==> src/rtl/tinyml_hw_accel_pack_ctrl.sv <==
// Frame sequencer for the pixel packer: forwards one configured frame of pixels,
// zero-pads it to a multiple of 4, honours downstream backpressure and counts
// returned packed words to signal frame completion.
module tinyml_hw_accel_pack_ctrl #(
  parameter int unsigned PIX_W = 20
) (
  input  logic             clk,
  input  logic             rst,
  input  logic             cfg_start,
  input  logic             cfg_abort,
  input  logic [PIX_W-1:0] cfg_pixel_count,
  input  logic [1:0]       cfg_mode,
  input  logic             s_pixel_valid,
  output logic             s_pixel_ready,
  input  logic [23:0]      s_rgb,
  input  logic [7:0]       s_gray,
  input  logic             fifo_afull,
  output logic             pk_rst,
  output logic             pk_valid,
  output logic [23:0]      pk_rgb,
  output logic [7:0]       pk_gray,
  input  logic             pk_word_valid,
  output logic             busy,
  output logic             done,
  output logic [PIX_W-1:0] word_count
);

  typedef enum logic [2:0] {StIdle, StRun, StPad, StDrain, StDone} state_e;

  state_e           state_q, state_d;
  logic [PIX_W-1:0] rem_q;       // data pixels still to accept
  logic [1:0]       pad_q;       // zero pixels still to issue
  logic [PIX_W-1:0] exp_q;       // packed words expected for this frame
  logic [PIX_W-1:0] wc_q;
  logic             pk_rst_q, pk_valid_q;
  logic [23:0]      pk_rgb_q;
  logic [7:0]       pk_gray_q;

  logic             start_ok, abort_ok, hs, pad_issue, gray_sel;
  logic [1:0]       n_pad;
  logic [PIX_W-1:0] total, words4, exp_d;

  // Start/abort qualification and expected-word computation at configuration time.
  always_comb begin
    abort_ok = cfg_abort && (state_q != StIdle);
    // Abort in the same cycle drops the start.
    start_ok = cfg_start && !cfg_abort && (state_q == StIdle);
    gray_sel = (cfg_mode == 2'd2) || (cfg_mode == 2'd3);
    n_pad    = 2'd0 - cfg_pixel_count[1:0];
    total    = cfg_pixel_count + PIX_W'(n_pad);
    words4   = total >> 2;
    exp_d    = gray_sel ? words4 : words4 + (words4 << 1);
  end

  // State register.
  always_ff @(posedge clk) begin
    if (rst) state_q <= StIdle;
    else     state_q <= state_d;
  end

  // Next state, upstream ready and pixel/pad issue strobes.
  always_comb begin
    state_d       = state_q;
    s_pixel_ready = 1'b0;
    pad_issue     = 1'b0;
    unique case (state_q)
      StIdle: begin
        if (start_ok) state_d = (cfg_pixel_count == '0) ? StDone : StRun;
      end
      StRun: begin
        // Abort gates ready so no pixel is consumed and then discarded.
        s_pixel_ready = !fifo_afull && !cfg_abort;
        if (s_pixel_valid && s_pixel_ready && rem_q == PIX_W'(1)) begin
          state_d = (pad_q != 2'd0) ? StPad : StDrain;
        end
      end
      StPad: begin
        pad_issue = !fifo_afull && !cfg_abort;
        if (pad_issue && pad_q == 2'd1) state_d = StDrain;
      end
      StDrain: begin
        if (wc_q == exp_q) state_d = StDone;
      end
      StDone: begin
        state_d = StIdle;
      end
      default: state_d = StIdle;
    endcase
    if (abort_ok) state_d = StIdle;
    hs = s_pixel_valid && s_pixel_ready;
  end

  // Frame counters, word counter and registered packer outputs.
  always_ff @(posedge clk) begin
    if (rst) begin
      rem_q      <= '0;
      pad_q      <= 2'd0;
      exp_q      <= '0;
      wc_q       <= '0;
      pk_rst_q   <= 1'b1;
      pk_valid_q <= 1'b0;
      pk_rgb_q   <= '0;
      pk_gray_q  <= '0;
    end else begin
      pk_rst_q   <= start_ok || abort_ok;
      pk_valid_q <= hs || pad_issue;
      if (start_ok) begin
        rem_q <= cfg_pixel_count;
        pad_q <= n_pad;
        exp_q <= exp_d;
        wc_q  <= '0;
      end else begin
        if (hs)        rem_q <= rem_q - PIX_W'(1);
        if (pad_issue) pad_q <= pad_q - 2'd1;
        if (pk_word_valid && (state_q != StIdle) && (wc_q != '1)) wc_q <= wc_q + PIX_W'(1);
      end
      if (hs) begin
        pk_rgb_q  <= s_rgb;
        pk_gray_q <= s_gray;
      end else if (pad_issue) begin
        pk_rgb_q  <= '0;
        pk_gray_q <= '0;
      end
    end
  end

  assign pk_rst     = pk_rst_q;
  assign pk_valid   = pk_valid_q;
  assign pk_rgb     = pk_rgb_q;
  assign pk_gray    = pk_gray_q;
  assign busy       = (state_q != StIdle);
  assign done       = (state_q == StDone);
  assign word_count = wc_q;

endmodule

==> config.mk <==
export PLATFORM = asap7
export DESIGN_NAME = tinyml_hw_accel_pack_ctrl
export DESIGN_NICKNAME = d
export VERILOG_FILES = /design/src/rtl/tinyml_hw_accel_pack_ctrl.sv
export SDC_FILE = /design/constraint.sdc
export NUM_CORES = 1
export LEC_CHECK = 0
export ABC_AREA = 0
export BUFFER_PORTS_ARGS = -buffer_cell BUFx2_ASAP7_75t_R
export CAP_MARGIN = 20
export CORE_ASPECT_RATIO = 1.2
export CORE_MARGIN = 0.75
export CORE_UTILIZATION = 50
export CORNER = BC
export DETAILED_ROUTE_END_ITERATION = 10
export PLACE_DENSITY = 0.83
export SLEW_MARGIN = 20
export SYNTH_ARGS = -nofsm -noshare
export SYNTH_HDL_FRONTEND = slang
export SYNTH_SLANG_ARGS = --single-unit
==> constraint.sdc <==
# times in ps, capacitances in fF
create_clock -name clk -period 1120 [get_ports clk]
set_clock_uncertainty 15 [all_clocks]
set_input_delay 112 -clock clk [delete_from_list [all_inputs] [get_ports clk]]
set_output_delay 112 -clock clk [all_outputs]
set_load 1 [all_outputs]
Yosys cells after proc, flatten, opt, wreduce, memory -nomap -nowiden
Cells that the tools add are included.
{ "totals": {"register_bits": 99, "inputBits": 61, "output_inout_bits": 57, "wordCells": 72} }
{ "op_classes": {"add_sub_neg": 6, "eq_ne": 14, "n_mux": 18, "n_reduce_logical": 25} }
{ "ops": {"columns": ["operator", "count"], "rows": [
  ["$mux 20", 3],
  ["$mux 24", 2],
  ["$add 18x19->20", 1],
  ["$add 20x1->20 const B", 1],
  ["$add 20x2->20", 1],
  ["$eq 20x1->1 const B", 1],
  ["$eq 20x20->1", 1],
  ["$logic_not 20->1", 1],
  ["$ne 20x20->1 const B", 1],
  ["$sub 20x1->20 const B", 1],
  ["$mux 8", 2],
  ["$mux 3", 5],
  ["$pmux 3 s4", 1],
  ["$logic_and 1x1->1", 10],
  ["$ne 2x2->1 const B", 4],
  ["$reduce_bool 2->1", 4],
  ["$eq 3x2->1 const B", 2],
  ["$eq 2x2->1 const B", 2],
  ["$mux 2", 2],
  ["$reduce_and 4->1", 1],
  ["$reduce_or 2->1", 2],
  ["$eq 3x1->1 const B", 1],
  ["$eq 3x3->1 const B", 1],
  ["$logic_not 3->1", 1],
  ["7 further kinds", 12]
]} }

Longest topological paths before layout
Gate-level depths: netlist (run 1).
{ "logic_depth": {"word_depth": 6, "mapped_depth": 18, "mapped_depth_nobuf": 15} }

Least setup slack after synthesis (run 1)
OpenSTA, ideal clock, no wires.
{ "synth_timing": {"kind": "in2reg", "from": "input port cfg_pixel_count[3]", "to": "register exp_q[16]", "setup_ps": 15.1, "arrival_ps": 454.5, "required_time_ps": 1089.9, "setup_slack_ps": 635.3, "path_stages": 18, "path_buffers": 3, "path_cell_list": "BUFx6f -> OA211x2 -> BUFx6f -> BUFx6f -> AND2x2 -> XNOR2x2 -> INVx1 -> FAx1 -> OR2x2 -> AOI211x1 -> OR4x1 -> OAI21x1 -> AO31x2 -> OA21x2 -> AO21x1 -> AO21x1 -> XOR2x2 -> AO21x1"} }
{ "synth_between": {"elab_chain_cells": 3} }
{ "synth_rtl": {"columns": ["element", "line", "rtl"], "rows": [
  ["start: declaration", "11", "input logic [PIX_W-1:0] cfg_pixel_count,"],
  ["$add 20x2->20 *", "50", "total = cfg_pixel_count + PIX_W'(n_pad);"],
  ["$add 18x19->20", "52", "exp_d = gray_sel ? words4 : words4 + (words4 << 1);"],
  ["$mux 20 *", "52", null],
  ["end signal: assignment", "110", "exp_q <= exp_d;"],
  ["end: declaration", "33", "logic [PIX_W-1:0] exp_q;"]
]} }
Mark *: on every way between the ends. The rest lies on a longest branch, timed or not.
A chain may end at the register's enable or synchronous reset.

Final worst setup path (run 1)
Ends and elaborated chain as after synthesis.

==> summary.txt, run 1 <==
Final Cell Area: 111 um^2
#FFs+latches synth: 99
CP cell instances: BUFx2, OA211x2, AND2x2, XNOR2x2, INVx1, FAx1, OR2x2, AOI211x1, OR4x1, OAI21x1, AO31x2, OA21x2, AO21x1, AO21x1, XOR2x2, AO21x1
crit path DAT: 488 ps
fin crit period: 460 ps
Overall Power: 0.000392 W
Cell Area, Placed: 109 um^2
M3 routed WL: 960 um
hold buffer count at CTS: 0
CP dominant cell by count: AO21x1
r2r startpoint: state_q[0]
fmax: 2170 MHz
Worst setup SP type: input pin
M2 WL: 790 um
Die X: 14.5 um
final setup violation count: 0
Post-Syn Nets: 907
Netlist Area Pre-Place: 101 um^2
R2R Setup Slk: 787 ps
grt ovf: 0
Final Hold Viols: 0
M4 routed WL: 157 um
Storage cell area: 28.9 um^2
share of layout cells above drive strength 1: 40.3%
leakage: 73.7 nW
# port buffers: 116
CTS Sinks: 99
RSZ-0062 raised after global routing: false
Slew headroom: 53.0%
Crit Path Max Fanout: 17
Syn-to-layout area delta: 10.3%
ant diodes: 0
type of the most critical hold path: reg2reg
Fin Setup TNS: 0 ps
outcome: completed
post-synthesis cell type count: 40
pwr dens: 3510 nW/um^2
RePlAce Congestion: 0.560
Nets: 987
max-capacitance violation count: 0
sequential share of the synthesized area: 28.6%
post_cts resized: 0
CP Class: in2reg
root buffer cell: BUFx4
crit path max-delay cell type: OA211x2
Die ar.: 247 um^2
vias in the first global route: 6898
Register-to-Register Path Depth: 10
Hold Crit Start: exp_q[17]
Routed WL per cell: 1.90 um
Least-Margin Pin Slew: 150 ps
DP HPWL: 1500 um
critical path required time: 1148 ps
Setup Buffers After CTS: 0
clock transition at the registers of the reported paths: 23 ps
largest net degree at the start of global routing: 54
fraction of registers with async set/reset: 0%
# DRC: 0
Crit path largest cell delay: 52 ps
Die Ht: 17.1 um
final-layout fill cell count: 1101
Initial Util: 50.7%
IO Pins: 118
via density per instance: 7.23
fin. max-slew vios: 0
GRT Util Overall: 9.91%
Final ANT Viol Nets: 0
htree depth: 3
Synth Area per Inst: 0.120 um^2
routed via count: 7550
CTS Buf Count: 9
maximum clock insertion buffer count: 2
Mapped Cells: 845
routed wire length: 1980 um
first-pass GRT wire length: 3220 um
Top FF cell, synth: DFFHQNx1
Synth warnings: 1
final cycle utilization of the critical path: 41.1%
multi-input logic area: 63.8 um^2
Hold Path Depth: 1
R2R Path End: word_count[13]
CORE AREA: 199 um^2
Pre-Repair DR Iteration Count: 4
worst hold margin: 22.6 ps
num rows: 57
CTS tree: built
DR iter-0 viols: 207
Clock Latency Late Sink: 52 ps
Critical Path Sink Type: flop
Max VDD drop: 1.13 mV
hold path endpoint: exp_q[17]
-- sequential cells by signal (all words and copies together), names as in the netlist --
name,flops
rem_q,20
pk_rst,1
pk_valid,1
word_count,20
exp_q,20
pk_rgb,24
pad_q,2
pk_gray,8
state_q,3
-- report_power, final --
group          switching [W]  internal (W)
Combinational      0.0000691     0.0000743
Clock              0.0000540     0.0000260
Sequential         0.0000142      0.000154
Total               0.000137      0.000254
-- worst max-delay path, delay by kind of cell --
family                   cells  cell delay [ps]
buffers and inverters        2               32
AO/OA/AOI/OAI                8              158
AND/OR/NAND/NOR              3               88
XOR/XNOR                     2               49
adder cells (fa/ha/maj)      1               42
-- layout make-up --
class / instances / share of cell area, %
clock buffers: 9 / 0.824
repair buffers: 118 / 7.74
flip-flops and latches: 99 / 25.9
inverters: 96 / 3.77
well taps: 114 / 2.98
clock inverters: 7 / 1.50
multi-input cells: 601 / 57.3
-- worst max-delay path by stage --
stage	startpoint	end	slack (ps)
CTS	cfg_pixel_count[3]	exp_q[16]	664
global route	cfg_pixel_count[3]	exp_q[16]	651
detailed placement	cfg_pixel_count[3]	exp_q[16]	605
finish	cfg_pixel_count[3]	exp_q[16]	660
floorplan	cfg_pixel_count[3]	exp_q[16]	635
global placement	cfg_pixel_count[3]	exp_q[16]	608
-- layout by cell type (no fill, tap or decap), types with 19 or more instances in the layout --
cell type	Yosys	layout
AO21x1	89	89
AOI21x1	20	20
NAND2x1	32	32
OR3x1	19	19
OA21x2	42	42
INVx1	96	96
DFFHQNx1	99	99
OA211x2	20	20
NOR2x1	52	52
AND4x1	27	27
OR2x2	20	20
AND2x2	78	78
AND3x1	39	39
XNOR2x2	56	56
BUFx2	37	116
-- routing by layer --
| layer | global-route usage (%) | share of wire, % | up-vias |
|---|---|---|---|
| M1 | - | - | 3049 |
| M2 | 22.6 | 40 | 4035 |
| M3 | 20.2 | 49 | 389 |
| M4 | 2.55 | 7.9 | 77 |
| M5 | 2.90 | 3.5 | 0 |
| M6 | 0 | 0 | 0 |
| M7 | 0 | 0 | - |
-- through the flow --
step,util (%),setup WS [ps],instances
after floorplan,-,635,845
after global placement,54.6,608,1028
after detailed placement,54.6,605,1028
after CTS,55.9,664,1044
after global routing,55.9,651,1044
final,55.9,660,1044
-- cell families (layout without fill, tap and decap cells) --
logic type | Yosys count | count (layout) | share of synthesized area [%]
compound gates | 232 | 232 | 24.9
xor+xnor | 69 | 69 | 11.0
fa+ha+maj | 2 | 2 | 0.332
buf+inv | 145 | 230 | 8.24
flops | 99 | 99 | 28.6
simple gates | 298 | 298 | 27.0
-- cells in the mapped netlist, types with 2 or more instances --
cell / count / area share (%)
AOI22x1: 2 / 0.29
AO22x1: 12 / 1.6
OA21x2: 42 / 4.2
AOI211x1: 5 / 0.87
DFFHQNx1: 99 / 29
OA211x2: 20 / 2.3
AND4x1: 27 / 2.7
OA22x2: 2 / 0.29
AOI21x1: 20 / 2.3
OR2x2: 20 / 1.7
OA31x2: 2 / 0.43
XNOR2x2: 56 / 8.9
AO221x1: 6 / 0.87
INVx1: 96 / 4.2
BUFx6f: 6 / 0.87
XOR2x2: 12 / 1.9
NAND2x1: 32 / 2.8
OAI21x1: 13 / 1.5
AND4x2: 4 / 0.46
OR4x1: 13 / 1.3
AND2x2: 78 / 6.8
AO32x1: 12 / 1.4
BUFx3: 5 / 0.43
NAND3x1: 3 / 0.48
AND5x1: 6 / 0.69
AND3x1: 39 / 3.4
AO21x1: 89 / 7.7
OAI22x1: 5 / 0.72
OR3x1: 19 / 1.6
BUFx2: 37 / 2.7
NOR2x1: 52 / 4.5
OR5x1: 3 / 0.35
Note: power is estimated with default switching activity, not from simulation.
==> inputs of run 2 (changes only) <==
PLACE_DENSITY = 0.86   (was 0.83)
clock period = 423 ps   (was 1120 ps; I/O delays follow)
==> run 2 against run 1 <==
Net effect:
- sequential cell count unchanged
- final area is 2.2% higher
- combinational power rose to 2.7 times the previous value
- via count is 3.2% higher
- die area did not move
- global-route usage rose by 0.39 points
- core utilization is 1.2 points higher
- clock power rose to 2.9 times the previous value
- worst setup slack got worse by 590 ps
- routed wire length is 5.4% higher
- critical path type unchanged
- largest power group unchanged
- highest routed layer is now M6
==> summary.txt, run 2 (same netlist as run 1, synthesis figures left out) <==
DP HPWL: 1550 um (+3.4%)
DR iter-0 viols: 195 (-5.8%)
maximum clock insertion buffer count: 2 (unchanged)
final cycle utilization of the critical path: 83.5%
CORE AREA: 199 um^2 (unchanged)
grt ovf: 0 (unchanged)
max FFs per register: 24 (unchanged)
Final ANT Viol Nets: 0 (unchanged)
clock transition at the registers of the reported paths: 25 ps (+2 ps)
ant diodes: 0 (unchanged)
fin crit period: 353 ps
max-capacitance violation count: 0 (unchanged)
Least-Margin Pin Slew: 145 ps (-5.39 ps)
Critical Path Sink Type: flop
Die Ht: 17.1 um (unchanged)
Slew headroom: 54.7% (+1.7 points)
share of layout cells above drive strength 1: 42.7% (+2.3 points)
CTS tree: built
Fin Setup TNS: 0 ps (unchanged)
pwr dens: 9380 nW/um^2 (+170%)
htree depth: 3 (unchanged)
Initial Util: 50.7% (unchanged)
pre-CTS WS: 28.7 ps (-576 ps)
Syn-to-layout area delta: 12.7%
fin. max-slew vios: 0 (unchanged)
critical path required time: 448 ps (-700 ps)
CP Class: in2reg
Die X: 14.5 um (unchanged)
Final Cell Area: 114 um^2 (+2.2%)
Routed WL per cell: 1.93 um (+1.7%)
vias in the first global route: 7236 (+4.9%)
RSZ-0062 raised after global routing: false
final critical-path setup slack: 69.9 ps (-590 ps)
CTS Buf Count: 9 (unchanged)
Setup Buffers After CTS: 0 (unchanged)
largest net degree at the start of global routing: 44 (-19%)
via density per instance: 7.20 (-0.43%)
outcome: completed
Clock Latency Late Sink: 53 ps (about the same)
Crit Path Max Fanout: 9 (-8)
Worst setup SP type: input pin
Final Hold Viols: 0 (unchanged)
routed wire length: 2090 um (+5.4%)
crit path DAT: 378 ps (-110 ps)
first-pass GRT wire length: 3310 um (+2.7%)
root buffer cell: BUFx4
type of the most critical hold path: in2reg
CTS Sinks: 99 (unchanged)
Cell Area, Placed: 109 um^2 (+0.32%)
# DRC: 0 (unchanged)
GRT Util Overall: 10.3% (+0.39 points)
fmax: 2830 MHz
Max VDD drop: 2.96 mV (+160%)
most frequent cells in the layout: BUFx2, DFFHQNx1, INVx1, AO21x1, AND2x2
IO Pins: 118 (unchanged)
Die ar.: 247 um^2 (unchanged)
final setup violation count: 0 (unchanged)
Nets: 1025 (+3.9%)
Pre-Repair DR Iteration Count: 4 (unchanged)
commonest non-fill, non-tap cell in the layout: BUFx2
# port buffers: 116 (unchanged)
RePlAce Congestion: 0.598 (+6.7%)
num rows: 57 (unchanged)
leakage: 75.8 nW (+2.8%)
routed via count: 7791 (+3.2%)
-- run 2: changes by cell type in the layout (fill, tap and decap cells not counted), sizes merged --
cell     delta
BUF        +41
CKINVDC     -3
-- run 2: what timing repair did --
action                                 4_1_cts  5_1_grt
resized for setup                            0        0
hold buffers                                34        0
endpoints found under the hold margin       34        0
-- run 2: worst max-delay path, cell delays in order --
cell	delay, ps
BUFx2	11
BUFx2	21
OA211x2	34
AND2x2	20
XNOR2x2	25
INVx1	11
FAx1	28
OR2x2	23
AOI211x1	8
OR4x1	30
OAI21x1	15
AO31x2	23
OA21x2	19
OA211x2	21
XNOR2x1	16
AO21x1	14
AND2x2	14
-- run 2: cell type report --
cell class                      count  area (um^2)
Clock inverter                      4        0.539
Fill cell                        1010         85.6
Inverter                           96         4.20
Timing Repair Buffer              156         11.5
Sequential cell                    99         28.9
Clock buffer                       12         1.66
Multi-Input combinational cell    601         63.8
Tap cell                          114         3.32
-- run 2: final timing paths --
| path | slack, ps | end | start | depth (start not counted) |
|---|---|---|---|---|
| worst min-delay path | 1 | rem_q[1] | cfg_pixel_count[1] | 2 |
| worst max register to register | 90 | word_count[13] | state_q[0] | 10 |
| worst max-delay path | 70 | exp_q[12] | cfg_pixel_count[3] | 17 |
| worst min register to register | 22 | exp_q[1] | exp_q[1] | 1 |
-- run 2: through the flow --
step / utilization [%] / power, W / instances / hold WS, ps
finish: 57.1 / 0.00107 / 1082 / 1.43
global route: 57.1 / 0.00110 / 1082 / 0.137
CTS: 57.1 / 0.00107 / 1082 / 0.162
detailed placement: 54.8 / 0.000841 / 1032 / 21.8
global placement: 54.8 / 0.000837 / 1032 / 21.7
floorplan: - / 0.000799 / 845 / 20.6
-- run 2: power by group --
| part | switching [W] | internal (W) | total (W) | leakage, nW |
|---|---|---|---|---|
| logic | 0.000186 | 0.000203 | 0.000390 | 57.9 |
| clock network | 0.000126 | 0.000108 | 0.000233 | 1.65 |
| registers | 0.0000377 | 0.000408 | 0.000446 | 16.2 |
-- run 2: per-layer routing --
layer / wire, um / track usage, % / part of all wire [%]
M2: 745 / 22.3 / 36
M3: 1040 / 21.6 / 50
M4: 208 / 2.85 / 10
M5: 85 / 3.34 / 4.1
M6: 2 / 0 / 0.096
M7: 0 / 0 / 0
